==> config.mk <==
export PLATFORM = asap7
export DESIGN_NAME = pc_fetch_unit
export DESIGN_NICKNAME = d
export VERILOG_FILES = /design/src/rtl/pc_fetch_unit.sv
export SDC_FILE = /design/constraint.sdc
export NUM_CORES = 1
export LEC_CHECK = 0
export BUFFER_PORTS_ARGS = -buffer_cell BUFx2_ASAP7_75t_R
export CORE_MARGIN = 2.5
export CORE_UTILIZATION = 35
export CORNER = BC
export DETAILED_ROUTE_END_ITERATION = 12
export HOLD_SLACK_MARGIN = 6.0
export PLACE_DENSITY_LB_ADDON = 0.2
export SYNTH_ARGS = -nofsm -noshare
export SYNTH_HDL_FRONTEND = slang
export SYNTH_SLANG_ARGS = --single-unit
==> constraint.sdc <==
# times in ps, capacitances in fF
create_clock -name clock -period 570 [get_ports clock]
set_input_delay 114 -clock clock [delete_from_list [all_inputs] [get_ports clock]]
set_output_delay 114 -clock clock [all_outputs]
set_load 1 [all_outputs]
==> src/rtl/pc_fetch_unit.sv <==
// pc_fetch_unit: single-outstanding instruction fetch FSM (REQ/WAIT/OUT/FAULT).
// Optional macro FETCH_WRAP_TRAP_EN: trap instead of wrapping past 32'hFFFF_FFFC.
module pc_fetch_unit #(
    parameter logic [31:0] RESET_PC = 32'h0000_0000
) (
    input  logic        clock,
    input  logic        reset,
    input  logic        stall,
    input  logic        branch_taken,
    input  logic [31:0] branch_target,
    output logic        imem_req_valid,
    input  logic        imem_req_ready,
    output logic [31:0] imem_addr,
    input  logic        imem_rsp_valid,
    input  logic [31:0] imem_rsp_data,
    output logic        instr_valid,
    output logic [31:0] instr,
    output logic [31:0] instr_pc,
    output logic        fault,
    output logic [31:0] fault_pc
);

    typedef enum logic [1:0] {
        S_REQ,
        S_WAIT,
        S_OUT,
        S_FAULT
    } state_t;

    state_t      state;
    state_t      state_nx;
    logic [31:0] pc;
    logic        flush;
    logic        br_ok;
    logic        br_bad;
    logic        wrap_trap;

    assign br_ok  = branch_taken && (branch_target[1:0] == 2'b00);
    assign br_bad = branch_taken && (branch_target[1:0] != 2'b00);

`ifdef FETCH_WRAP_TRAP_EN
    assign wrap_trap = (pc == 32'hFFFF_FFFC);
`else
    assign wrap_trap = 1'b0;
`endif

    // State register.
    always_ff @(posedge clock or posedge reset) begin
        if (reset) begin
            state <= S_REQ;
        end else begin
            state <= state_nx;
        end
    end

    // Next-state logic; a misaligned branch wins over everything else.
    always_comb begin
        state_nx = state;
        unique case (state)
            S_REQ: begin
                if (br_bad) begin
                    state_nx = S_FAULT;
                end else if (imem_req_ready) begin
                    // A branch on the accept edge still leaves one response
                    // in flight; WAIT drains it under the flush flag.
                    state_nx = S_WAIT;
                end
            end
            S_WAIT: begin
                if (br_bad) begin
                    state_nx = S_FAULT;
                end else if (imem_rsp_valid) begin
                    if (flush || br_ok) begin
                        state_nx = S_REQ;
                    end else if (wrap_trap) begin
                        state_nx = S_FAULT;
                    end else begin
                        state_nx = S_OUT;
                    end
                end
            end
            S_OUT: begin
                if (br_bad) begin
                    state_nx = S_FAULT;
                end else if (br_ok || !stall) begin
                    state_nx = S_REQ;
                end
            end
            S_FAULT: begin
                state_nx = S_FAULT;
            end
            default: begin
                state_nx = S_FAULT;
            end
        endcase
    end

    // PC, flush flag, presented instruction and fault address.
    always_ff @(posedge clock or posedge reset) begin
        if (reset) begin
            pc       <= RESET_PC;
            flush    <= 1'b0;
            instr    <= 32'h0;
            instr_pc <= 32'h0;
            fault_pc <= 32'h0;
        end else begin
            unique case (state)
                S_REQ: begin
                    if (br_bad) begin
                        fault_pc <= branch_target;
                    end else if (br_ok) begin
                        pc <= branch_target;
                        if (imem_req_ready) begin
                            flush <= 1'b1;
                        end
                    end
                end
                S_WAIT: begin
                    if (br_bad) begin
                        fault_pc <= branch_target;
                        flush    <= 1'b0;
                    end else if (imem_rsp_valid) begin
                        flush <= 1'b0;
                        if (br_ok) begin
                            pc <= branch_target;
                        end else if (!flush) begin
                            if (wrap_trap) begin
                                fault_pc <= pc;
                            end else begin
                                instr    <= imem_rsp_data;
                                instr_pc <= pc;
                                pc       <= pc + 32'd4;
                            end
                        end
                    end else if (br_ok) begin
                        pc    <= branch_target;
                        flush <= 1'b1;
                    end
                end
                S_OUT: begin
                    if (br_bad) begin
                        fault_pc <= branch_target;
                    end else if (br_ok) begin
                        pc <= branch_target;
                    end
                end
                S_FAULT: begin
                    pc <= pc;
                end
                default: begin
                    pc <= pc;
                end
            endcase
        end
    end

    // Outputs decoded from state; no request while reset is held.
    always_comb begin
        imem_req_valid = (state == S_REQ) && !reset;
        imem_addr      = pc;
        instr_valid    = (state == S_OUT);
        fault          = (state == S_FAULT);
    end

endmodule

# == After elaboration in Yosys (flattened, before gate mapping) ==
# Cells that the tools add are included.
# classes
n_addsub,1
multipliers,0
div,0
n_lt_le_gt_ge,0
eq_ne,14
shifts,0
muxes,24
n_bitwise,4
n_reduce_logical,19
# ops
operator,n
32-bit 2-to-1 mux,8
32-bit case mux with 2 select lines,1
32-bit by 3-bit adder with 32-bit output (second input constant),1
2-bit 2-to-1 mux,7
2-bit != test (second input constant),5
5-bit AND reduction,2
4-bit != test (second input constant),2
2-bit case mux with 4 select lines,1
1-bit 2-to-1 mux,6
3-bit != test (second input constant),2
2-bit nonzero test,3
2-bit == test (second input constant),2
2-bit logical NOT,2
1-bit NOT,4
4-bit AND reduction,1
1-bit logical AND,3
3-bit by 1-bit != test with 1-bit output (second input constant),1
3-bit AND reduction,1
3-bit OR reduction,1
2-bit by 1-bit == test with 1-bit output (second input constant),1
1-bit logical NOT,2
1-bit logical OR,2
2-bit by 1-bit != test with 1-bit output (second input constant),1
1-bit case mux with 2 select lines,1
other kinds (2),2
# totals
ff_bits,131
latchBits,0
mem_bits_rw,0
rom_bits,0
input_bits,70
out_inout_bits,131
word_cells,68
memories,0

# == Longest topological paths before layout ==
# Gate-level depths: netlist of run 1.
# depth
depth_word,7
mapped_depth,8
mapped_depth_nobuf,5

# == Least setup slack after synthesis of run 1 ==
# Ideal clock, no wire load.
# synth_timing
path_type,input-to-output
start,input port reset
end,output port imem_req_valid
arrival_time_ps,433.9
required_time_ps,456.0
slack_ps,22.1
path_stages,2
n_path_buf,0
path_cell_list,INVx1 -> AND3x1
# synth_between
elab_chain_cells,2
# synth_rtl
element,line_no,text
start: declaration,7,"input logic reset,"
1-bit logical NOT,159,imem_req_valid = (state == S_REQ) && !reset;
1-bit logical AND,159,
end: declaration,11,"output logic imem_req_valid,"
# No other way between the ends.

# == Final worst setup path of run 1 ==
# Same ends and word-level chain as after synthesis.

==> summary.txt, run 1 <==
Synth
  • Yosys cell types: 29
  • Top FF cell, synth: DFFASRHQNx1
  • Syn. warnings: 1
  • Top cells by area, synth: DFFASRHQNx1 (50%), OA21x2 (12%), INVx1 (6.5%)
  • Synth Register Bits: approximately 130
  • Synth Cell Area: 99.3 um^2
  • Synth async-reset ratio: 1.00
  • Top-area cell type share of the netlist area: 0.500
  • Dominant cell type by area after synthesis: DFFASRHQNx1
  • Sequential-to-total area share from yosys stat: 0.500
  • Mean Syn Cell Area: 0.139 um^2
  • Cells after Synth: 717

Clock tree
  • Clock Latency Late Sink: 62 ps
  • Post-CTS sizing: 0
  • Clock sink total: 131
  • Clock Root Buffer: BUFx4
  • TritonCTS clock tree: done
  • Maximum clock path buffer count: 2
  • Setup repair bufs after CTS: 0
  • Inserted Clock Buffers: 17
  • Cts hold-fix bufs: 0
  • Clock-pin slew on the worst setup and hold paths: 12 ps
  • H-tree depth: 4

Floorplan
  • Die X: 21.8 um
  • Chip height: 21.8 um
  • Starting Density: 0.359
  • Core area: around 280 um^2
  • Die Area: 477 um^2
  • # rows: about 60
  • IO Count: between 200 and 250

Global routing
  • Largest net degree at the start of global routing: 100
  • Vias in the first global route: around 6700
  • GR Overflow Total: 0
  • Global-route wire length before repair: 4150 um
  • GR Util All Layers: 0.0698

STA
  • Final period util: 0.568
  • Setup Skew: 4.20 ps
  • RSZ-0062 raised after global routing: no
  • # setup viols final: 0
  • Slew at the pin closest to its max-slew limit: 237 ps
  • Final max-slew violation count: 0
  • Slew margin rel.: 0.258
  • Fmax: 3090 MHz
  • Setup TNS: 0 ps
  • Final worst path period need: approximately 320 ps
  • Hold Violations, Final: 0

Routing
  • Vias/cell: 6.54
  • Drt wl/cell: 2.45 um
  • First drt pass iteration count: 4
  • Total Wirelength: 2840 um
  • Initial DRC count: 158
  • Antenna-violating nets left: 0
  • Via Count: 7569
  • DRC violations left: 0

Power
  • Pwr/cell area: 11700 mW/mm^2
  • Peak VDD IR: between 2000 and 2500 uV
  • P_leak: 61.1 nW

Layout
  • Final nets: between 1000 and 1500
  • Syn-to-layout area delta: 25.6%
  • Core Util, Final: 0.451
  • Antenna diode count: 0
  • Share of layout cells above drive strength 1: 0.397
  • # fillers: roughly 1500

Worst setup path
  • Type of origin of the critical path: input port
  • Worst Path Required: 456 ps
  • Critical path type: in2out
  • Crit path arrival time: around 210 ps
  • Crit path max fanout: 34
  • Setup crit end kind: primary output

Placed design
  • Routability Congestion: 0.558
  • Estimated wirelength of the detail-placed design: 2150 um
  • IO buf count: 200

Outcome
  • Status: complete, no violations

Hold path
  • Min-Delay Path Class: reg2reg

Run
  • Max-cap violation count: 0
-- through the flow --
| step | hold WS, ps | worst slack, ps | std cells | power [W] | instance area (um^2) |
|---|---|---|---|---|---|
| global route | 47.7 | 240 | 1157 | 0.00153 | 125 |
| finish | 45.3 | 246 | 1157 | 0.00146 | 125 |
| floorplan | 42.9 | 22.1 | 847 | 0.000923 | 105 |
| CTS | 45.6 | 247 | 1156 | 0.00148 | 125 |
| detailed placement | 45.0 | 212 | 1125 | 0.00113 | 120 |
| global placement | 44.9 | 215 | 1125 | 0.00113 | 120 |
-- layer usage --
metal  wire (um)  vias up  track usage
M7             0        -            0
M6             0        0            0
M5           124        0       0.0214
M4           388      112       0.0454
M3          1230      465        0.127
M2          1100     4179        0.151
M1             -     2813            -
-- synth_stat cells, types with 4 or more instances --
| cell type | n |
|---|---|
| NAND2x1 | 70 |
| DFFASRHQNx1 | 131 |
| OR4x1 | 26 |
| BUFx3 | 5 |
| BUFx2 | 38 |
| OR2x2 | 39 |
| OAI21x1 | 9 |
| AOI21x1 | 4 |
| OA21x2 | 117 |
| INVx1 | 147 |
| AOI22x1 | 7 |
| OAI22x1 | 8 |
| NOR2x1 | 8 |
| NAND3x1 | 4 |
| AND3x1 | 5 |
| AND2x2 | 9 |
| AO21x1 | 28 |
| AO22x1 | 11 |
| OR3x1 | 14 |
| AO32x1 | 8 |
| BUFx6f | 4 |
| OR5x1 | 12 |
-- power breakdown --
group	leakage, nW	switching (W)	internal [W]
sequential	15.0	0.0000920	0.000512
clock	4.32	0.000152	0.000199
combinational	41.7	0.000223	0.000288
-- cell families (layout without fill, tap and decap cells) --
logic type,after synthesis,count (layout),synth area share
flip-flops,131,131,0.500
other,1,131,0.000440
AND/OR/NAND/NOR,193,193,0.183
buffers and inverters,194,382,0.103
AO/OA/AOI/OAI,198,198,0.214
-- placed cells by master (no fill, tap or decap), types with 5 or more instances in the layout --
cell type,count
AND3x1,5
INVx3,7
TIEHIx1,131
OR2x2,39
OAI22x1,8
AO21x1,28
OAI21x1,9
BUFx2,201
AO22x1,11
INVx1,146
OR4x1,26
BUFx10,16
OR3x1,13
NAND2x1,70
AO32x1,8
AND2x2,9
DFFASRHQNx1,131
NOR2x1,8
OR5x1,12
AOI22x1,7
OA21x2,117
-- flip-flops by register name, indices dropped and copies added, names as in the netlist --
name and flops:
instr_pc 32, flush 1, instr 32, imem_addr 32, state 2, fault_pc 32
-- worst max-delay path, stage by stage --
cell and delay [ps]:
BUFx2 13, INVx3 24, AND3x1 25, BUFx2 16
-- final timing paths --
path	start	to	slack, ps	cells past startpoint
max	reset	imem_req_valid	246	4
min	imem_addr[0]$_DFFE_PP0P_	imem_addr[0]$_DFFE_PP0P_	45	1
max reg2reg	imem_addr[3]$_DFFE_PP0P_	imem_addr[27]$_DFFE_PP0P_	266	5
min reg2reg	imem_addr[0]$_DFFE_PP0P_	imem_addr[0]$_DFFE_PP0P_	45	1
max in group asynchronous	reset	imem_addr[18]$_DFFE_PP0P_	392	3
min in group asynchronous	reset	instr[4]$_DFFE_PP0P_	62	2
-- area by class of cell --
class | count | area [um^2] | area share
tie cells | 131 | 5.73 | 0.0459
well taps | 122 | 3.56 | 0.0285
repair buffers | 204 | 15.1 | 0.121
inverters | 147 | 6.46 | 0.0518
flip-flops and latches | 131 | 49.7 | 0.398
multi-input cells | 391 | 39.5 | 0.316
clock inverters | 11 | 0.933 | 0.00748
clock buffers | 20 | 3.85 | 0.0309
(Power assumes the default switching activity.)
==> run 2, diff against run 1 <==
--- a/config.mk
+++ b/config.mk
@@ -5,6 +5,7 @@
 export SDC_FILE = /design/constraint.sdc
 export NUM_CORES = 1
 export LEC_CHECK = 0
+export ABC_AREA = 1
 export BUFFER_PORTS_ARGS = -buffer_cell BUFx2_ASAP7_75t_R
 export CORE_MARGIN = 2.5
 export CORE_UTILIZATION = 35
==> constraint.sdc (replaced) <==
# times in ps, capacitances in fF
create_clock -name clock -period 330 [get_ports clock]
set_input_delay 66 -clock clock [delete_from_list [all_inputs] [get_ports clock]]
set_output_delay 66 -clock clock [all_outputs]
set_load 1 [all_outputs]
==> summary.txt, run 2 <==
Layout
  • Final nets: 1179 (was 1093)
  • Most frequent cells in the layout: BUFx2 (200), INVx1 (146), DFFASRHQNx1 (131), TIEHIx1 (131), NOR2x1 (118) (was BUFx2 (201), INVx1 (146), DFFASRHQNx1 (131), TIEHIx1 (131), OA21x2 (117))
  • Share of layout cells above drive strength 1: 0.255 (was 0.397)
  • Antenna diode count: 0 (unchanged)
  • Syn-to-layout area delta: 25.7% (was 25.6%)
  • # fillers: 1661 (was 1545)
  • Most common cell after layout, fill and taps aside: BUFx2 (unchanged)

Floorplan
  • IO Count: 201 (unchanged)
  • # rows: 63 (was 61)
  • Core area: 294 um^2 (was 277 um^2)
  • Starting Density: 0.359 (about the same)
  • Die Area: 500 um^2 (was 477 um^2)
  • Chip height: 22.4 um (was 21.8 um)
  • Die X: 22.4 um (was 21.8 um)

Global routing
  • GR Overflow Total: 0 (unchanged)
  • GR Util All Layers: 0.0705 (was 0.0698)
  • Global-route wire length before repair: 4360 um (was 4150 um)
  • Vias in the first global route: 7069 (was 6673)
  • Largest net degree at the start of global routing: 46 (was 100)

Synth
  • Synth cell count leaders: INVx1 (147), DFFASRHQNx1 (131), NOR2x1 (118) (was INVx1 (147), DFFASRHQNx1 (131), OA21x2 (117))
  • Synth Register Bits: 131 (unchanged)
  • Mean Syn Cell Area: 0.134 um^2 (was 0.139 um^2)
  • Top-area cell type share of the netlist area: 0.471 (was 0.500)
  • Syn. warnings: 1 (unchanged)
  • Most common cell in the synthesized netlist: INVx1 (unchanged)
  • Top cells by area, synth: DFFASRHQNx1 (47%), NOR2x1 (9.8%), AO21x1 (9.4%) (was DFFASRHQNx1 (50%), OA21x2 (12%), INVx1 (6.5%))
  • Cells after Synth: 789 (was 717)
  • Synth Cell Area: 105 um^2 (was 99.3 um^2)
  • Yosys cell types: 32 (was 29)
  • Dominant cell type by area after synthesis: DFFASRHQNx1 (unchanged)
  • Synth async-reset ratio: 1.00 (unchanged)
  • Top FF cell, synth: DFFASRHQNx1 (unchanged)
  • Sequential-to-total area share from yosys stat: 0.471 (was 0.500)

Power
  • Peak VDD IR: 5730 uV (was 2480 uV)
  • Pwr/cell area: 24700 mW/mm^2 (was 11700 mW/mm^2)
  • Power share of the clock group: 0.201 (was 0.239)
  • Comb power frac: 0.432 (was 0.349)
  • Sw Pwr: 0.00127 W (was 0.000467 W)
  • Switching share of total power: 0.389 (was 0.319)
  • Part of the power in registers: 0.367 (was 0.412)
  • P_leak: 59.3 nW (was 61.1 nW)
  • Internal power: 0.00200 W (was 0.000998 W)

Placed design
  • IO buf count: 200 (unchanged)
  • Estimated wirelength of the detail-placed design: 2340 um (was 2150 um)
  • Routability Congestion: 0.559 (was 0.558)
  • Place WS: 68.5 ps (was 212 ps)

STA
  • Hold Violations, Final: 0 (unchanged)
  • Slew at the pin closest to its max-slew limit: 102 ps (was 237 ps)
  • Setup Skew: 3.67 ps (was 4.20 ps)
  • Final worst path period need: around 250 ps
  • RSZ-0062 raised after global routing: no (unchanged)
  • Fmax: 3970 MHz
  • Slew margin rel.: 0.681 (was 0.258)
  • # setup viols final: 0 (unchanged)
  • Setup ws final: 78.1 ps (was 246 ps)
  • Final max-slew violation count: 0 (unchanged)
  • Final period util: 0.763
  • Setup TNS: 0 ps (unchanged)

Worst setup path
  • Type of origin of the critical path: register (was input port)
  • Slowest-stage cell, CP: DFFASRHQNx1 (was AND3x1)
  • Buffers & Inverters on Critical Path: 1 (was 3)
  • Crit path arrival time: 186 ps (was 210 ps)
  • Worst Path Required: 264 ps (was 456 ps)
  • Critical path type: reg2out (was in2out)
  • Crit path max fanout: 7 (was 34)
  • Setup crit end kind: primary output (unchanged)
  • Max incr delay on CP: 68 ps (was 25 ps)
  • Crit path max-delay family: flip-flops (was buffers and inverters)
  • Critical path cell sequence: NAND2x1 > NOR2x1 > BUFx2 (was BUFx2 > INVx3 > AND3x1 > BUFx2)

Clock tree
  • TritonCTS clock tree: done (unchanged)
  • Setup repair bufs after CTS: 0 (unchanged)
  • Cts hold-fix bufs: 0 (unchanged)
  • Clock-pin slew on the worst setup and hold paths: 11 ps (was 12 ps)
  • Clock Root Buffer: BUFx4 (unchanged)
  • Inserted Clock Buffers: 17 (unchanged)
  • Clock sink total: 131 (unchanged)
  • Post-CTS sizing: 0 (unchanged)
  • Maximum clock path buffer count: 2 (unchanged)
  • H-tree depth: 4 (unchanged)
  • Clock Latency Late Sink: 63 ps (was 62 ps)

Routing
  • First drt pass iteration count: 4 (unchanged)
  • M4 Wirelength: 350 um (was 388 um)
  • Vias/cell: 6.32 (was 6.54)
  • Drt wl/cell: 2.35 um (was 2.45 um)
  • Total Wirelength: 2940 um (was 2840 um)
  • WL M2: 1180 um (was 1100 um)
  • Initial DRC count: 205 (was 158)
  • Antenna-violating nets left: 0 (unchanged)
  • Via Count: 7887 (was 7569)
  • M3 WL: 1210 um (was 1230 um)
  • DRC violations left: 0 (unchanged)

Hold path
  • Min-Delay Path Class: in2async (was reg2reg)

Run
  • Max-cap violation count: 0 (unchanged)

Outcome
  • Status: complete, no violations (unchanged)
[run 2: path summary, 6_finish.rpt]
kind / startpoint / end / slack, ps / cells past startpoint
max: state[0]$_DFFE_PP0P_ / imem_req_valid / 78 / 3
min: reset / state[0]$_DFFE_PP0P_ / 15 / 2
max reg2reg: state[0]$_DFFE_PP0P_ / imem_addr[23]$_DFFE_PP0P_ / 82 / 8
min reg2reg: flush$_DFFE_PP0P_ / flush$_DFFE_PP0P_ / 40 / 1
max in group asynchronous: reset / instr_pc[13]$_DFFE_PP0P_ / 229 / 3
min in group clock: branch_target[30] / fault_pc[30]$_DFFE_PP0P_ / 16 / 2
[run 2: cells by family (layout without fill, tap and decap cells)]
kind of cell           count (synthesis)  after routing  share of synthesized area
AO/OA/AOI/OAI                        200            200                      0.192
flip-flops                           131            131                      0.471
buffers and inverters                195            398                     0.0996
XOR/XNOR                               3              3                    0.00456
other                                  1            131                   0.000415
AND/OR/NAND/NOR                      259            259                      0.232
[run 2: metal layers]
metal  GRT usage  vias to the layer above  share of wire
M1             -                     2982              -
M2         0.157                     4327           0.40
M3         0.121                      436           0.41
M4        0.0413                      138           0.12
M5        0.0306                        4          0.065
M6             0                        0              0
M7             0                        -              0
[run 2: stage by stage]
stage | area [um^2] | utilization | hold WS (ps) | power [W] | cells
5_1_grt | 132 | 0.451 | 12.4 | 0.00342 | 1248
2_1_floorplan | 111 | - | 38.0 | 0.00221 | 919
3_5_place_dp | 127 | 0.433 | 39.6 | 0.00266 | 1216
6_report | 132 | 0.451 | 15.1 | 0.00328 | 1248
3_3_place_gp | 127 | 0.433 | 39.0 | 0.00265 | 1216
4_1_cts | 132 | 0.451 | 14.5 | 0.00332 | 1248
[run 2: layout make-up]
class / instances / area, um^2 / area share
clock buffers: 23 / 4.53 / 0.0342
clock inverters: 9 / 0.787 / 0.00594
inverters: 151 / 6.71 / 0.0506
multi-input cells: 462 / 45.2 / 0.341
flip-flops and latches: 131 / 49.7 / 0.375
well taps: 126 / 3.67 / 0.0277
tie cells: 131 / 5.73 / 0.0432
repair buffers: 215 / 16.2 / 0.122
[run 2: power groups by stage]
stage / logic, W / clock network (W) / registers [W]
after floorplan: 0.00107 / 0 / 0.00114
after global placement: 0.00143 / 0 / 0.00121
after detailed placement: 0.00144 / 0 / 0.00121
after CTS: 0.00145 / 0.000670 / 0.00120
after global routing: 0.00152 / 0.000690 / 0.00122
final: 0.00142 / 0.000660 / 0.00120
==> run 3, diff against run 2 <==
--- a/config.mk
+++ b/config.mk
@@ -5,7 +5,7 @@
 export SDC_FILE = /design/constraint.sdc
 export NUM_CORES = 1
 export LEC_CHECK = 0
-export ABC_AREA = 1
+export ABC_AREA = 0
 export BUFFER_PORTS_ARGS = -buffer_cell BUFx2_ASAP7_75t_R
 export CORE_MARGIN = 2.5
 export CORE_UTILIZATION = 35
==> constraint.sdc (replaced) <==
# times in ps, capacitances in fF
create_clock -name clock -period 220 [get_ports clock]
set_input_delay 44 -clock clock [delete_from_list [all_inputs] [get_ports clock]]
set_output_delay 44 -clock clock [all_outputs]
set_load 1 [all_outputs]
==> summary.txt, run 3 (synthesis results as in run 1) <==
Outcome
  • Status: complete, no violations (unchanged)

Routing
  • Drt wl/cell: 2.30 um (was 2.35 um)
  • M3 WL: 1360 um (was 1210 um)
  • Total Wirelength: 2980 um (was 2940 um)
  • M4 Wirelength: 374 um (was 350 um)
  • Antenna-violating nets left: 0 (unchanged)
  • Via Count: 8220 (was 7887)
  • DRC violations left: 0 (unchanged)
  • First drt pass iteration count: 4 (unchanged)
  • Initial DRC count: 200 (was 205)
  • Vias/cell: 6.34 (was 6.32)
  • WL M2: 1140 um (was 1180 um)

Worst setup path
  • Worst r2r path cells: 6 (was 8)
  • Critical path cell sequence: INVx1 > AND2x2 > BUFx2 (was NAND2x1 > NOR2x1 > BUFx2)
  • Setup crit end kind: primary output (unchanged)
  • Type of origin of the critical path: register (unchanged)
  • Crit path max-delay family: flip-flops (unchanged)
  • Crit path max fanout: 5 (was 7)
  • Crit path arrival time: 172 ps (was 186 ps)
  • Slowest-stage cell, CP: DFFASRHQNx1 (unchanged)
  • Buffers & Inverters on Critical Path: 2 (was 1)
  • Critical path type: reg2out (unchanged)
  • Instance count on the critical path: 3 (unchanged)
  • Max incr delay on CP: 55 ps (was 68 ps)
  • Worst Path Required: 176 ps (was 264 ps)

STA
  • Final max-slew violation count: 0 (unchanged)
  • Setup Skew: 5.03 ps (was 3.67 ps)
  • Slew margin rel.: 0.578 (was 0.681)
  • Final period util: 0.984
  • Final worst path period need: 216 ps
  • # setup viols final: 0 (unchanged)
  • Slew at the pin closest to its max-slew limit: 135 ps (was 102 ps)
  • Setup TNS: 0 ps (unchanged)
  • Hold Violations, Final: 0 (unchanged)
  • Fmax: 4620 MHz
  • Fin Hold WS: 7.83 ps (was 15.1 ps)

Floorplan
  • Die Area: 477 um^2 (was 500 um^2)
  • # rows: 61 (was 63)
  • Starting Density: 0.359 (about the same)
  • IO Count: 201 (unchanged)
  • Die X: 21.8 um (was 22.4 um)
  • Core area: 277 um^2 (was 294 um^2)
  • Chip height: 21.8 um (was 22.4 um)

Clock tree
  • Clock-pin slew on the worst setup and hold paths: 14 ps (was 11 ps)
  • Inserted Clock Buffers: 17 (unchanged)
  • H-tree depth: 4 (unchanged)
  • Clock Latency Late Sink: 64 ps (was 63 ps)
  • TritonCTS clock tree: done (unchanged)
  • Clock Root Buffer: BUFx4 (unchanged)
  • Maximum clock path buffer count: 2 (unchanged)
  • Clock sink total: 131 (unchanged)

Power
  • Sw Pwr: 0.00131 W (was 0.00127 W)
  • Tot Pwr: 0.00398 W (was 0.00328 W)
  • Part of the power in registers: 0.377 (was 0.367)
  • P_leak: 73.3 nW (was 59.3 nW)
  • Comb power frac: 0.377 (was 0.432)
  • Internal power: 0.00267 W (was 0.00200 W)
  • Peak VDD IR: 6210 uV (was 5730 uV)
  • Switching share of total power: 0.330 (was 0.389)
  • Power share of the clock group: 0.247 (was 0.201)
  • Pwr/cell area: 28700 mW/mm^2 (was 24700 mW/mm^2)

Layout
  • Most common cell after layout, fill and taps aside: BUFx2 (unchanged)
  • Share of layout cells above drive strength 1: 0.469 (was 0.255)
  • Design Area, Final: 139 um^2 (was 132 um^2)
  • Syn-to-layout area delta: 39.6% (was 25.7%)
  • Antenna diode count: 0 (unchanged)
  • Final nets: 1231 (was 1179)
  • Most frequent cells in the layout: BUFx2 (282), INVx1 (146), DFFASRHQNx1 (131), TIEHIx1 (131), OA21x2 (117) (was BUFx2 (200), INVx1 (146), DFFASRHQNx1 (131), TIEHIx1 (131), NOR2x1 (118))
  • Layout Cells excl Fill: 1296 (was 1248)

Run
  • Max-cap violation count: 0 (unchanged)

Placed design
  • Routability Congestion: 0.555 (was 0.559)
  • # placed instances: 1179 (was 1216)
  • Estimated wirelength of the detail-placed design: 2280 um (was 2340 um)
  • Cell Area, Placed: 126 um^2 (was 127 um^2)
  • IO buf count: 200 (unchanged)

Global routing
  • Largest net degree at the start of global routing: 75 (was 46)
  • Vias in the first global route: 7322 (was 7069)
  • GR Overflow Total: 0 (unchanged)
  • GR Util All Layers: 0.0730 (was 0.0705)
  • Global-route wire length before repair: 4360 um (about the same)

Hold path
  • Min-Delay Path Class: in2reg (was in2async)
  • Hold path cells: 3
## run 3: cell types whose count changed in the layout (fill, tap and decap cells not counted), moves of 39 or more
cell / change
OA21x2: +105
BUFx2: +82
AND3x1: -45
NOR2x1: -110
AO21x1: -85
OR2x2: +39
## run 3: cell type report
cell class	count	area [um^2]
clock buffer	18	3.60
clock inverter	14	3.27
fill	1475	138
inverter	147	6.46
multi-input combinational	391	39.5
sequential	131	49.7
tap	122	3.56
tie	131	5.73
timing repair buffer	342	26.9
## run 3: through the flow
step                       util  setup WS (ps)
final                     0.501           3.54
after global routing      0.501         -0.960
after CTS                 0.498           2.14
after detailed placement  0.454           8.47
after global placement    0.454           9.55
after floorplan               -           1.60
## run 3: what timing repair did
action	in CTS	in global routing
hold buffers	74	8
gates resized for setup	0	1
setup buffers	0	3
endpoints found under the setup margin	0	16
endpoints found under the hold margin	82	8
## run 3: routing by layer
metal  track usage  vias to the layer above  share of wire
M1               -                     3090              -
M2           0.159                     4535           0.38
M3           0.138                      488           0.46
M4          0.0414                      107           0.13
M5          0.0197                        0          0.035
M6               0                        0              0
M7               0                        -              0
## run 3: power by group through the flow
stage | sequential, W | combinational [W] | clock [W]
finish | 0.00150 | 0.00150 | 0.000981
global route | 0.00152 | 0.00160 | 0.00102
CTS | 0.00150 | 0.00153 | 0.000994
detailed placement | 0.00152 | 0.00149 | 0
global placement | 0.00152 | 0.00149 | 0
floorplan | 0.00153 | 0.000857 | 0
## run 3: worst paths after layout
path                                     startpoint                  endpoint  slack, ps
min in group asynchronous                     reset      instr[2]$_DFFE_PP0P_          8
max in group asynchronous                     reset     instr[11]$_DFFE_PP0P_        131
max                            state[1]$_DFFE_PP0P_               instr_valid          4
min reg2reg                imem_addr[1]$_DFFE_PP0P_  imem_addr[1]$_DFFE_PP0P_         46
min                               branch_target[10]  fault_pc[10]$_DFFE_PP0P_          8
max reg2reg                    state[1]$_DFFE_PP0P_      instr[2]$_DFFE_PP0P_          6
## run 3: worst register-to-register path, stage delays in order, from the launching register on
cell and delay [ps]:
DFFASRHQNx1 55, INVx1 20, OR3x1 27, OR3x1 37
BUFx6f 29, OR2x2 28, OA21x2 12
